$ cat src/rtl/extint_controller_v2.sv
// External interrupt controller: synchronised IRQ inputs, edge/level pending, enable mask,
// fixed lowest-index priority, bus-mapped PEND/EN/MODE/CLAIM registers and core acknowledge.
module extint_controller_v2 #(
    parameter int SRC_NUM       = 8,
    parameter int SYNC_STAGES   = 2,
    parameter int VA_WIDTH      = 4,
    parameter int BUS_WIDTH     = 32,
    parameter int BUS_ACC_WIDTH = 2,
    parameter int BUS_ACC_4B    = 2,
    localparam int ID_W         = $clog2(SRC_NUM + 1)
) (
    input  logic                     clk,
    input  logic                     rst,
    output logic                     ext_int_trigger,
    output logic [ID_W-1:0]          ext_int_id,
    input  logic                     ext_int_handled,
    input  logic [SRC_NUM-1:0]       ext_int_from,
    input  logic [VA_WIDTH-1:0]      addr,
    input  logic                     w_rb,
    input  logic [BUS_ACC_WIDTH-1:0] acc,
    output logic [BUS_WIDTH-1:0]     rdata,
    input  logic [BUS_WIDTH-1:0]     wdata,
    input  logic                     req,
    output logic                     resp,
    output logic                     fault
);

    logic [SRC_NUM-1:0]   s;
    logic [SRC_NUM-1:0]   s_prev_q;
    logic [SRC_NUM-1:0]   rise;
    logic [SRC_NUM-1:0]   pend_q;
    logic [SRC_NUM-1:0]   pend_d;
    logic [SRC_NUM-1:0]   en_q;
    logic [SRC_NUM-1:0]   mode_q;
    logic [SRC_NUM-1:0]   insvc_q;
    logic [SRC_NUM-1:0]   insvc_d;
    logic [SRC_NUM-1:0]   act;
    logic [SRC_NUM-1:0]   win_oh;
    logic [SRC_NUM-1:0]   w1c_oh;
    logic [SRC_NUM-1:0]   claim_oh;
    logic [SRC_NUM-1:0]   ack_oh;
    logic [SRC_NUM-1:0]   clr;
    logic [SRC_NUM-1:0]   cmpl_oh;
    logic [ID_W-1:0]      win_id;
    logic [ID_W-1:0]      id_q;
    logic                 trig_q;
    logic                 resp_q;
    logic [BUS_WIDTH-1:0] rdata_q;
    logic [BUS_WIDTH-1:0] rdata_d;
    logic [31:0]          addr_ext;
    logic [1:0]           sel;
    logic                 valid;
    logic                 wr;
    logic                 rd;

    // Bus decode; a faulting request is simply never considered valid.
    assign addr_ext = 32'(addr);
    assign sel      = addr[3:2];
    assign fault    = req & ((acc != BUS_ACC_WIDTH'(BUS_ACC_4B)) |
                             (addr[1:0] != 2'b00) | (addr_ext > 32'd12));
    assign valid    = req & ~fault;
    assign wr       = valid & w_rb;
    assign rd       = valid & ~w_rb;

    assign act    = pend_q & en_q & ~insvc_q;
    assign win_oh = act & (~act + SRC_NUM'(1));

    always_comb begin
        win_id = '0;
        for (int i = SRC_NUM - 1; i >= 0; i--) begin
            if (act[i]) begin
                win_id = ID_W'(i + 1);
            end
        end
    end

    // Claim read and core ack both target the same winner, so OR-ing them clears it once.
    assign w1c_oh   = (wr && sel == 2'd0) ? wdata[SRC_NUM-1:0] : '0;
    assign claim_oh = (rd && sel == 2'd3) ? win_oh : '0;
    assign ack_oh   = ext_int_handled ? win_oh : '0;
    assign clr      = w1c_oh | claim_oh | ack_oh;

    generate
        for (genvar gi = 0; gi < SRC_NUM; gi++) begin : g_src
            logic [SYNC_STAGES-1:0] chain_q;

            always_ff @(posedge clk or posedge rst) begin
                if (rst) begin
                    chain_q <= '0;
                end else begin
                    chain_q <= {chain_q[SYNC_STAGES-2:0], ext_int_from[gi]};
                end
            end

            assign s[gi]       = chain_q[SYNC_STAGES-1];
            assign rise[gi]    = s[gi] & ~s_prev_q[gi];
            // Level sources track the line; edge sources let a new edge beat any clear.
            assign pend_d[gi]  = mode_q[gi] ? s[gi] : (rise[gi] | (pend_q[gi] & ~clr[gi]));
            assign cmpl_oh[gi] = wr && (sel == 2'd3) && (wdata == BUS_WIDTH'(gi + 1));
            assign insvc_d[gi] = (insvc_q[gi] | claim_oh[gi]) & ~cmpl_oh[gi];
        end
    endgenerate

    always_comb begin
        rdata_d = rdata_q;
        if (rd) begin
            case (sel)
                2'd0: rdata_d = BUS_WIDTH'(pend_q);
                2'd1: rdata_d = BUS_WIDTH'(en_q);
                2'd2: rdata_d = BUS_WIDTH'(mode_q);
                2'd3: rdata_d = BUS_WIDTH'(win_id);
            endcase
        end
    end

    always_ff @(posedge clk or posedge rst) begin
        if (rst) begin
            s_prev_q <= '0;
            pend_q   <= '0;
            en_q     <= '0;
            mode_q   <= '0;
            insvc_q  <= '0;
            trig_q   <= 1'b0;
            id_q     <= '0;
            rdata_q  <= '0;
            resp_q   <= 1'b0;
        end else begin
            s_prev_q <= s;
            pend_q   <= pend_d;
            insvc_q  <= insvc_d;
            if (wr && sel == 2'd1) begin
                en_q <= wdata[SRC_NUM-1:0];
            end
            if (wr && sel == 2'd2) begin
                mode_q <= wdata[SRC_NUM-1:0];
            end
            trig_q  <= |act;
            id_q    <= win_id;
            rdata_q <= rdata_d;
            resp_q  <= valid;
        end
    end

    assign ext_int_trigger = trig_q;
    assign ext_int_id      = id_q;
    assign rdata           = rdata_q;
    assign resp            = resp_q;

endmodule
$ cat config.mk
export PLATFORM = asap7
export DESIGN_NAME = extint_controller_v2
export DESIGN_NICKNAME = d
export VERILOG_FILES = /design/src/rtl/extint_controller_v2.sv
export SDC_FILE = /design/constraint.sdc
export NUM_CORES = 1
export LEC_CHECK = 0
export BUFFER_PORTS_ARGS = -buffer_cell BUFx2_ASAP7_75t_R
export CORE_MARGIN = 1
export CORE_UTILIZATION = 56
export CORNER = BC
export CTS_BUF_LIST = BUFx2_ASAP7_75t_R
export CTS_CLUSTER_DIAMETER = 40
export DETAILED_ROUTE_END_ITERATION = 6
export HOLD_SLACK_MARGIN = 3.0
export PLACE_DENSITY = 0.86
export SYNTH_ARGS = -nofsm -noshare
export SYNTH_HDL_FRONTEND = slang
export SYNTH_SLANG_ARGS = --single-unit
$ cat constraint.sdc
# times in ps, capacitances in fF
create_clock -name clk -period 200 [get_ports clk]
set_input_delay 20 -clock clk [delete_from_list [all_inputs] [get_ports clk]]
set_output_delay 20 -clock clk [all_outputs]
set_load 5 [all_outputs]
# Word-level counts from Yosys, hierarchy flattened
# Cells that the tools add are included.
# W data, S select, Z words.
classes:
  addsub: 1
  magnitude_cmp: 1
  n_eq_ne: 12
  n_mux: 20
  bitwise_logic: 79
  reduce_logical: 16
ops:
  columns: ["op", "n"]
  rows:
  - ["$eq A32 B3 Y1 const B", 4]
  - ["$pmux W32 S4", 1]
  - ["$eq A32 B2 Y1 const B", 2]
  - ["$eq A32 B1 Y1 const B", 1]
  - ["$eq A32 B4 Y1 const B", 1]
  - ["$mux W4", 8]
  - ["$and A1 B1 Y1", 28]
  - ["$not A1 Y1", 26]
  - ["$and A8 B8 Y8", 3]
  - ["$mux W8", 3]
  - ["$or A1 B1 Y1", 18]
  - ["$not A8 Y8", 2]
  - ["$or A8 B8 Y8", 2]
  - ["$logic_and A1 B1 Y1", 13]
  - ["$add A8 B1 Y8 const B", 1]
  - ["$mux W1", 8]
  - ["$reduce_or A8 Y1", 1]
  - ["$eq A2 B2 Y1 const B", 2]
  - ["$gt A4 B4 Y1 const B", 1]
  - ["$eq A2 B1 Y1 const B", 1]
  - ["$logic_not A2 Y1", 1]
  - ["$ne A2 B2 Y1 const B", 1]
  - ["$reduce_bool A2 Y1", 1]
totals:
  ff_bits: 94
  input_bits: 51
  output_inout_bits: 39
  wordCells: 146

# Logic depth before layout (Yosys ltp)
# Gate-level depths: netlist of run 1.
logic_depth:
  word_depth: 15
  depth_mapped: 7
  ltp_nobuf: 5

# Worst setup path after synthesis of run 1
# No wires, ideal clock.
synth_path:
  path_type: "input port to flip-flop"
  from: "in addr[0]"
  to: "reg en_q[3]"
  setup_ps: 14.6
  arrival_time_ps: 153.9
  path_slack_ps: 31.5
  cell_stages: 7
  n_path_buf: 2
  path_cell_list: "OR2x2 OR3x1 OR5x1 BUFx6f BUFx12f NAND2x1 OA21x2"
synth_between:
  elab_chain_len: 8
  word_cells_on_any_way: 9
synth_lines:
  columns: ["element", "line_no", "source"]
  rows:
  - ["start, declared", "18", "input logic [VA_WIDTH-1:0] addr,"]
  - ["branches (longest 2 deep; another with $gt A4 B4 Y1)", null, null]
  - ["$or A1 B1 Y1 (*)", "60", "(addr[1:0] != 2'b00) | (addr_ext > 32'd12));"]
  - ["$and A1 B1 Y1 (*)", "59", "assign fault = req & ((acc != BUS_ACC_WIDTH'(BUS_ACC_4B)) |"]
  - ["$not A1 Y1 (*)", "61", "assign valid = req & ~fault;"]
  - ["$and A1 B1 Y1 (*)", "61", null]
  - ["$and A1 B1 Y1 (*)", "62", "assign wr = valid & w_rb;"]
  - ["$logic_and A1 B1 Y1 (*)", "131", "if (wr && sel == 2'd1) begin"]
  - ["end signal, assigned", "132", "en_q <= wdata[SRC_NUM-1:0];"]
  - ["end, declared", "33", "logic [SRC_NUM-1:0] en_q;"]
# Mark *: on every way between the ends.
# A chain may end at the register's enable or synchronous reset.

# Final worst setup path of run 1
layout_path:
  from: "reg insvc_q[3]"
  to: "reg insvc_q[7]"
layout_between:
  elab_chain_len: 8
layout_lines:
  columns: ["element", "line_no", "source"]
  rows:
  - ["start, declared", "35", "logic [SRC_NUM-1:0] insvc_q;"]
  - ["start signal, assigned", "130", "insvc_q <= insvc_d;"]
  - ["$not A8 Y8", "65", "assign act = pend_q & en_q & ~insvc_q;"]
  - ["$and A8 B8 Y8", "65", null]
  - ["$not A8 Y8", "66", "assign win_oh = act & (~act + SRC_NUM'(1));"]
  - ["$add A8 B1 Y8", "66", null]
  - ["$and A8 B8 Y8", "66", null]
  - ["$mux W8", "79", "assign claim_oh = (rd && sel == 2'd3) ? win_oh : '0;"]
  - ["$or A1 B1 Y1", "100", "assign insvc_d[gi] = (insvc_q[gi] | claim_oh[gi]) & ~cmpl_oh[gi];"]
  - ["$and A1 B1 Y1", "100", null]
  - ["via insvc_d[7]", "36", "logic [SRC_NUM-1:0] insvc_d;"]
# The timed path passes the listed nets, and every way through them passes these cells.

==> results by stage, run 1 <==
Placed design:
- The total instance count after detailed placement is 558.
- Summed over all nets, the half-perimeter wirelength after detailed placement is 806 um.
- Buffers placed on the I/O ports in this run total 65.
- The congestion estimate from routability-driven global placement came to 0.556.

Synth:
- The number of flip-flops and latches in the synthesized netlist is 70.
- In the synthesized netlist, the cells that appear most often are INVx1_ASAP7_75t_R, DFFASRHQNx1_ASAP7_75t_R, BUFx2_ASAP7_75t_R.
- Yosys attributes the largest share of cell area to DFFASRHQNx1_ASAP7_75t_R, INVx1_ASAP7_75t_R, NAND2x1_ASAP7_75t_R.
- For this run, the register share of the synthesized area comes to 52.3%.
- In this run, distinct cell masters in the synthesized netlist total 30.
- The count of warnings emitted by yosys is 1.
- In the synthesized netlist, the number of instances is 357.
- The post-synthesis cell type with the largest combined area is DFFASRHQNx1_ASAP7_75t_R.
- The most instantiated flip-flop cell in the synthesis netlist is DFFASRHQNx1_ASAP7_75t_R.
- The share of synthesized flip-flops with an asynchronous set or reset is 100%.
- The most instantiated library cell after synthesis is INVx1_ASAP7_75t_R.
- Each instance of the synthesized netlist takes up on average 0.142 um^2.
- Summing every instance area after synthesis gives 50.7 um^2.
- The fraction of synthesized cell area taken by the top area cell type is 52.3%.

CTS:
- The number of buffers inserted during clock tree synthesis is 9.
- The maximum level of the CTS H-tree is 3.
- The clock passes through at most 2 buffers.
- The clock latency on the worst-skew pair is 46 ps.
- In this run, post-CTS hold repair placed 40 buffers.
- The clock drives 70 sinks.
- The count of cells resized by post-cts repair is 0.
- The post-CTS setup-driven buffer insertion count is 0.
- The TritonCTS clock tree is done.
- The root buffer cell is BUFx2_ASAP7_75t_R.
- The clock transition at the registers of the reported paths is 28 ps.

GRT:
- The maximum number of pins on one net before global-route repair is 27.
- Global routing consumed, over all layers together, 10.1% of the routing resources.
- The final global-route overflow total is 0.
- The number of global-route vias before repair was 3740.
- The first-pass GRT wire length is 1.75 mm.

Timing:
- Clock skew on the completed layout was measured at 4.35 ps.
- The count of final setup violators is 0.
- The number of hold-slack violations in the final timing report was 0.
- The post-route setup TNS is 0 ps.
- The peak clock frequency supported by timing is 5.56 GHz.
- Setup repair after global routing left no endpoint under its margin.
- The number of max-slew violations in the final report was 0.
- The part of the cycle the worst path needs is 90.0%.
- In this run the tightest slew margin relative to its limit is 74.9%.
- The minimum clock period is 180 ps.
- At the pin with the least slew margin, the transition time is 80.3 ps.

Floorplanning:
- The core area is 86.8 um^2.
- The height of the die is 11.5 um.
- The floorplan step defined a die boundary enclosing 133 um^2.
- The initialized floorplan defines 34 standard-cell rows.
- During I/O placement, the number of pins put on the boundary was 90.
- For this configuration, the core starts out at a cell density of 58.4%.
- The width of the die is 11.5 um.

Cells and area:
- The number of diodes added for antenna fixing is 0.
- The net count of the finished layout is 601.
- The layout-stage area growth over the synthesis result is 27.1%.
- The ratio of cells with drive above 1 in the final layout is 34.6%.
- Once layout is complete, the cells apart from fillers number 623.
- The total of fill cells in the finished design is 460.
- Measured on the finished design, the core utilization comes to 74.3%.

Setup path:
- The startpoint kind of the worst setup timing path is a flip-flop.
- STA puts the critical path data arrival time at 216 ps.
- In this run the worst path has a maximum fanout of 7.
- By startpoint and endpoint, the worst setup path is classified as flip-flop to flip-flop.
- The worst setup path is captured at a flip-flop.
- STA puts the critical path data required time at 236 ps.

Route:
- The DRC violation count after routing is 0.
- Dividing the detail-routed via count by the number of cells gives 6.29.
- In this run the remaining antenna-violating nets after routing total 0.
- The DRC violation total after the first TritonRoute iteration is 101.
- Summing over every cut layer, the via total after detailed routing is 3919.
- The aggregate routed wire length is 1.08 mm.
- Dividing the detail-routed wire length by the instance count gives 1.73 um.
- The total iterations of the first detailed-routing run is 4.

Min path:
- The worst hold-check path type is primary input to flip-flop.

Power:
- The leakage component of the power is 30.6 nW.
- The power density normalized to cell area is 17300 mW/mm^2.
- The worst-case IR drop observed on VDD is 4.60 mV.
- The design draws 1.11 mW.

Job:
- The total of max-cap violations is 0.

Outcome:
- The flow ran to the end, and the final reports show no timing, DRC or antenna violations.
stage by stage:
step / instance area, um^2 / hold slack (ps) / worst slack [ps]
2_1_floorplan: 54.7 / 10.0 / 31.5
3_3_place_gp: 59.7 / 21.0 / 19.8
3_5_place_dp: 59.7 / 21.1 / 17.8
4_1_cts: 63.8 / 3.39 / 24.3
5_1_grt: 64.4 / 3.25 / 18.7
6_report: 64.4 / 5.31 / 20.1
sequential cells by signal, summed over array words and instances, names as in the netlist:
signal,cells
rdata,8
s_prev_q,8
mode_q,8
resp,1
ext_int_id,4
insvc_q,8
pend_q,8
ext_int_trigger,1
g_src.chain_q,16
en_q,8
metal layers:
metal / vias to the layer above / routed length, um / global-route usage, %
M5: 0 / 65 / 4.39
M7: - / 0 / 0
M2: 2030 / 333 / 21.8
M4: 63 / 157 / 3.38
M6: 0 / 0 / 0
M1: 1460 / - / -
M3: 366 / 519 / 20.4
power breakdown:
| group | internal (mW) | leakage, nW | switching [mW] |
|---|---|---|---|
| Combinational | 0.142 | 21.6 | 0.187 |
| Sequential | 0.480 | 8.28 | 0.0355 |
| Clock | 0.0826 | 0.674 | 0.185 |
| Total | 0.704 | 30.6 | 0.408 |
path summary, 6_finish.rpt:
| path | start | to | slack [ps] | depth (start not counted) |
|---|---|---|---|---|
| setup / recovery | insvc_q[3] | insvc_q[7] | 20 | 5 |
| hold / removal | wdata[7] | pend_q[7] | 5 | 4 |
| setup reg to reg | insvc_q[3] | insvc_q[7] | 20 | 5 |
| hold reg to reg | g_src[2].chain_q[0] | g_src[2].chain_q[1] | 32 | 1 |
| max in group asynchronous | rst | rdata[4] | 129 | 5 |
| min in group asynchronous | rst | g_src[0].chain_q[0] | 10 | 4 |
worst max-delay path, cell delays in order, from the launching register on:
cell and delay (ps):
DFFASRHQNx1_ASAP7_75t_R 51, INVx1_ASAP7_75t_R 16, OA33x2_ASAP7_75t_R 26, AND3x1_ASAP7_75t_R 32, AND3x1_ASAP7_75t_R 26, OA22x2_ASAP7_75t_R 18
placed cells by master (no fill, tap or decap), types with 5 or more instances in the layout:
| master | instances |
|---|---|
| BUFx2_ASAP7_75t_R | 125 |
| INVx1_ASAP7_75t_R | 72 |
| DFFASRHQNx1_ASAP7_75t_R | 70 |
| TIEHIx1_ASAP7_75t_R | 70 |
| NAND2x1_ASAP7_75t_R | 26 |
| TIELOx1_ASAP7_75t_R | 24 |
| AO21x1_ASAP7_75t_R | 22 |
| OA21x2_ASAP7_75t_R | 21 |
| OR3x1_ASAP7_75t_R | 14 |
| AND2x2_ASAP7_75t_R | 13 |
| AND3x1_ASAP7_75t_R | 12 |
| NOR2x1_ASAP7_75t_R | 10 |
| AO32x1_ASAP7_75t_R | 8 |
| OAI21x1_ASAP7_75t_R | 7 |
| OR4x1_ASAP7_75t_R | 6 |
| OR5x1_ASAP7_75t_R | 5 |
| OA211x2_ASAP7_75t_R | 5 |
| AO221x1_ASAP7_75t_R | 5 |
| OA22x2_ASAP7_75t_R | 5 |
cell type report:
type,count,area (um^2),area share (%)
Clock buffer,11,0.802,1.24
Tap cell,68,1.98,3.08
Clock inverter,5,0.321,0.498
Multi-Input combinational cell,180,18.2,28.3
Inverter,73,3.21,4.98
Tie cell,94,4.11,6.38
Sequential cell,70,26.5,41.2
Timing Repair Buffer,122,9.24,14.4
cells by family after synthesis:
family                 Yosys count  synth area share (%)
buffers and inverters          105                  11.6
and+or+nand+nor                 95                  17.1
AOI/OAI and AO/OA               85                  18.8
DFF                             70                  52.3
other                            2                 0.173
Power figures use the tool's default switching activity.
==> run 2, diff against run 1 <==
--- a/config.mk
+++ b/config.mk
@@ -6,7 +6,7 @@
 export NUM_CORES = 1
 export LEC_CHECK = 0
 export BUFFER_PORTS_ARGS = -buffer_cell BUFx2_ASAP7_75t_R
-export CORE_MARGIN = 1
+export CORE_MARGIN = 1.2
 export CORE_UTILIZATION = 56
 export CORNER = BC
 export CTS_BUF_LIST = BUFx2_ASAP7_75t_R
==> run 2 against run 1 <==
  * Sequential power hardly changed
  * Design area is 0.16% lower
  * Register-to-register slack better by 3 ps
  * Wire length is 1.7% higher
  * Critical endpoint unchanged
  * Highest routed layer unchanged
==> results by stage, run 2 (synthesis results as in run 1) <==
Setup path:
- The critical-path cell with the highest stage delay is DFFASRHQNx1_ASAP7_75t_R (unchanged).
- The arrival time at the worst endpoint is 212 ps (was 216 ps).
- The launch instance of the worst register-to-register path was insvc_q[3] (unchanged).
- The cell occurring most often along the worst timing path was AND3x1_ASAP7_75t_R (unchanged).
- The type of element capturing the critical path is a flip-flop (unchanged).
- The required time at the worst-slack endpoint is 235 ps (was 236 ps).
- The count of buffering cells on the critical path with inverters included is 1 (unchanged).
- The flop-to-flop setup slack is 23 ps (was 20 ps).
- Cell Chain, Critical Path: INVx1 -> OA33x2 -> AND3x1 -> AND3x1 -> OA22x2 (unchanged).
- The largest fanout on the critical path came to 7 (unchanged).
- The startpoint kind of the worst setup timing path is a flip-flop (unchanged).
- The depth of the worst register-to-register path is 5 (unchanged).
- The top cell family by delay on the critical path is simple AND/OR/NAND/NOR gates (unchanged).
- The maximum cell stage delay along the critical path is 49 ps (was 51 ps).
- The kind of critical path is flip-flop to flip-flop (unchanged).
- The endpoint of the lowest-slack register-to-register path is insvc_q[7] (unchanged).

CTS:
- The clock transition at the registers of the reported paths is 27 ps (was 28 ps).
- The root buffer cell is BUFx2_ASAP7_75t_R (unchanged).
- The maximum level of the CTS H-tree was 3 (unchanged).
- The clock latency on the worst-skew pair is 47 ps (was 46 ps).
- The number of buffers inserted during clock tree synthesis is 9 (unchanged).
- The TritonCTS clock tree is done (unchanged).
- The count of cells resized by post-cts repair is 0 (unchanged).
- The maximum root-to-sink buffer count is 2 (unchanged).
- The post-CTS setup-driven buffer insertion count is 0 (unchanged).
- The TritonCTS sink count is 70 (unchanged).

Power:
- The leakage component of the power is 30.5 nW (was 30.6 nW).
- The overall power consumption is 1.12 mW (was 1.11 mW).
- The maximum VDD drop is 5.03 mV (was 4.60 mV).
- The power density normalized to cell area is 17400 mW/mm^2 (was 17300 mW/mm^2).

Floorplanning:
- The number of placement rows came to 34 (unchanged).
- The core area is 86.8 um^2 (unchanged).
- The height of the die is 11.9 um (was 11.5 um).
- The initial core utilization is 58.4% (unchanged).
- The die footprint is 142 um^2 (was 133 um^2).
- The I/O pin count is 90 (unchanged).
- The width of the die is 11.9 um (was 11.5 um).

Cells and area:
- The total of fill cells in the finished design is 464 (was 460).
- The layout-stage area growth over the synthesis result was 26.9% (was 27.1%).
- The final cell utilization of the core is 74.1% (was 74.3%).
- The number of flip-flops in the largest register was 16 (unchanged).
- The combined area of the multi-input logic cells is 18.2 um^2 (unchanged).
- The sequential cell area is 26.5 um^2 (unchanged).
- The ratio of cells with drive above 1 in the final layout came to 34.5% (was 34.6%).
- The register ranked first by flip-flop count is g_src.chain_q (unchanged).
- Most frequent cells in the layout: BUFx2_ASAP7_75t_R, INVx1_ASAP7_75t_R, DFFASRHQNx1_ASAP7_75t_R, TIEHIx1_ASAP7_75t_R, NAND2x1_ASAP7_75t_R (unchanged).
- The number of diodes added for antenna fixing is 0 (unchanged).
- The most common cell after layout, fill and taps aside is BUFx2_ASAP7_75t_R (unchanged).
- The number of nets at the end of the flow came to 600 (was 601).

GRT:
- The number of global-route vias before repair is 3699 (was 3740).
- The first-pass GRT wire length came to 1.72 mm (was 1.75 mm).
- The maximum number of pins on one net before global-route repair was 28 (was 27).
- The final global-route overflow total is 0 (unchanged).
- The overall routing resource usage is 9.55% (was 10.1%).

Min path:
- The cell depth of the worst hold path is 3 (was 4).
- The start point of the worst hold path is wdata[1] (was wdata[7]).
- The hold path endpoint is en_q[1] (was pend_q[7]).
- The worst hold-check path type was primary input to flip-flop (unchanged).

Timing:
- The number of hold-slack violations in the final timing report came to 0 (unchanged).
- The part of the cycle the worst path needs is 88.7% (was 90.0%).
- The peak clock frequency supported by timing is 5.64 GHz (was 5.56 GHz).
- The post-route setup TNS is 0 ps (unchanged).
- The setup clock skew after layout is 4.06 ps (was 4.35 ps).
- The number of max-slew violations in the final report came to 0 (unchanged).
- The headroom to the max-slew limit is 75.6% (was 74.9%).
- The minimum clock period is 177 ps (was 180 ps).
- The slew of the pin with the lowest slew margin came to 78.2 ps (was 80.3 ps).
- Unrepaired setup endpoints after global routing: no (unchanged).
- The count of final setup violators is 0 (unchanged).

Route:
- The remaining number of nets flagged by the antenna check after routing is 0 (unchanged).
- The average wire per cell in the routed design is 1.76 um (was 1.73 um).
- The routed length on M4 is 157 um (unchanged).
- The aggregate routed wire length was 1.09 mm (was 1.08 mm).
- The detail-routed via count per cell is 6.35 (was 6.29).
- The routed length on M2 was 342 um (was 333 um).
- The via total after detailed routing is 3949 (was 3919).
- The routed wire length on M3 is 524 um (was 519 um).
- The DRC violation total after the first TritonRoute iteration is 88 (was 101).
- The total iterations of the first detailed-routing run is 4 (unchanged).
- The DRC violation count after routing is 0 (unchanged).

Placed design:
- The placed wire-length estimate is 818 um (was 806 um).
- The final weighted congestion in routability-driven placement is 0.583 (was 0.556).
- The count of input and output buffers was 65 (unchanged).

Job:
- The total of max-cap violations is 0 (unchanged).

Outcome:
- Outcome: complete, no violations (unchanged).
-- run 2: changes by cell type in the layout (fill, tap and decap cells not counted) --
| cell | change |
|---|---|
| BUFx6f_ASAP7_75t_R | -1 |
| BUFx2_ASAP7_75t_R | -3 |
| INVx4_ASAP7_75t_R | +2 |
| BUFx3_ASAP7_75t_R | +1 |
-- run 2: per-stage QoR --
| stage | std cells | hold slack, ps | worst slack, ps | cell area [um^2] |
|---|---|---|---|---|
| global placement | 558 | 21.0 | 21.1 | 59.7 |
| CTS | 616 | 3.39 | 24.8 | 63.9 |
| finish | 622 | 4.47 | 22.7 | 64.3 |
| global route | 622 | 3.06 | 21.2 | 64.3 |
| detailed placement | 558 | 21.1 | 19.3 | 59.7 |
| floorplan | 449 | 10.0 | 31.5 | 54.7 |
-- run 2: timing repair --
item | in CTS | in global routing
setup endpoints to repair | 0 | 0
hold endpoints to repair | 52 | 7
hold buffers | 42 | 6
-- run 2: layer usage --
layer	vias to the layer above	global-route usage, %	part of all wire, %
M5	0	4.28	6.3
M3	371	19.2	48
M6	0	0	0
M4	64	2.50	14
M1	1458	-	-
M7	-	0	0
M2	2056	21.0	31
-- run 2: worst min-delay path: stages --
cell                delay (ps)
BUFx2_ASAP7_75t_R           10
BUFx2_ASAP7_75t_R           17
OA21x2_ASAP7_75t_R          18
-- run 2: how the worst max path moves through the flow --
| stage | from | end | slack (ps) | depth (start not counted) |
|---|---|---|---|---|
| after global placement | wdata[29] | insvc_q[3] | 21 | 6 |
| after CTS | insvc_q[3] | insvc_q[7] | 25 | 5 |
| after floorplan | addr[0] | en_q[3] | 31 | 7 |
| final | insvc_q[3] | insvc_q[7] | 23 | 5 |
| after global routing | insvc_q[3] | insvc_q[7] | 21 | 5 |
| after detailed placement | wdata[29] | insvc_q[3] | 19 | 6 |
-- run 2: area by class of cell --
type / instances / area share, %
timing repair buffer: 121 / 14.2
sequential: 70 / 41.3
clock buffer: 9 / 1.02
tap: 68 / 3.08
tie: 94 / 6.39
multi-input combinational: 180 / 28.3
clock inverter: 7 / 0.771
inverter: 73 / 4.99
-- run 2: where the power goes --
part           switching (mW)  total, mW  internal (mW)  leakage, nW
combinational           0.187      0.328          0.141         21.5
clock                   0.196      0.273         0.0769        0.718
sequential             0.0362      0.516          0.480         8.28
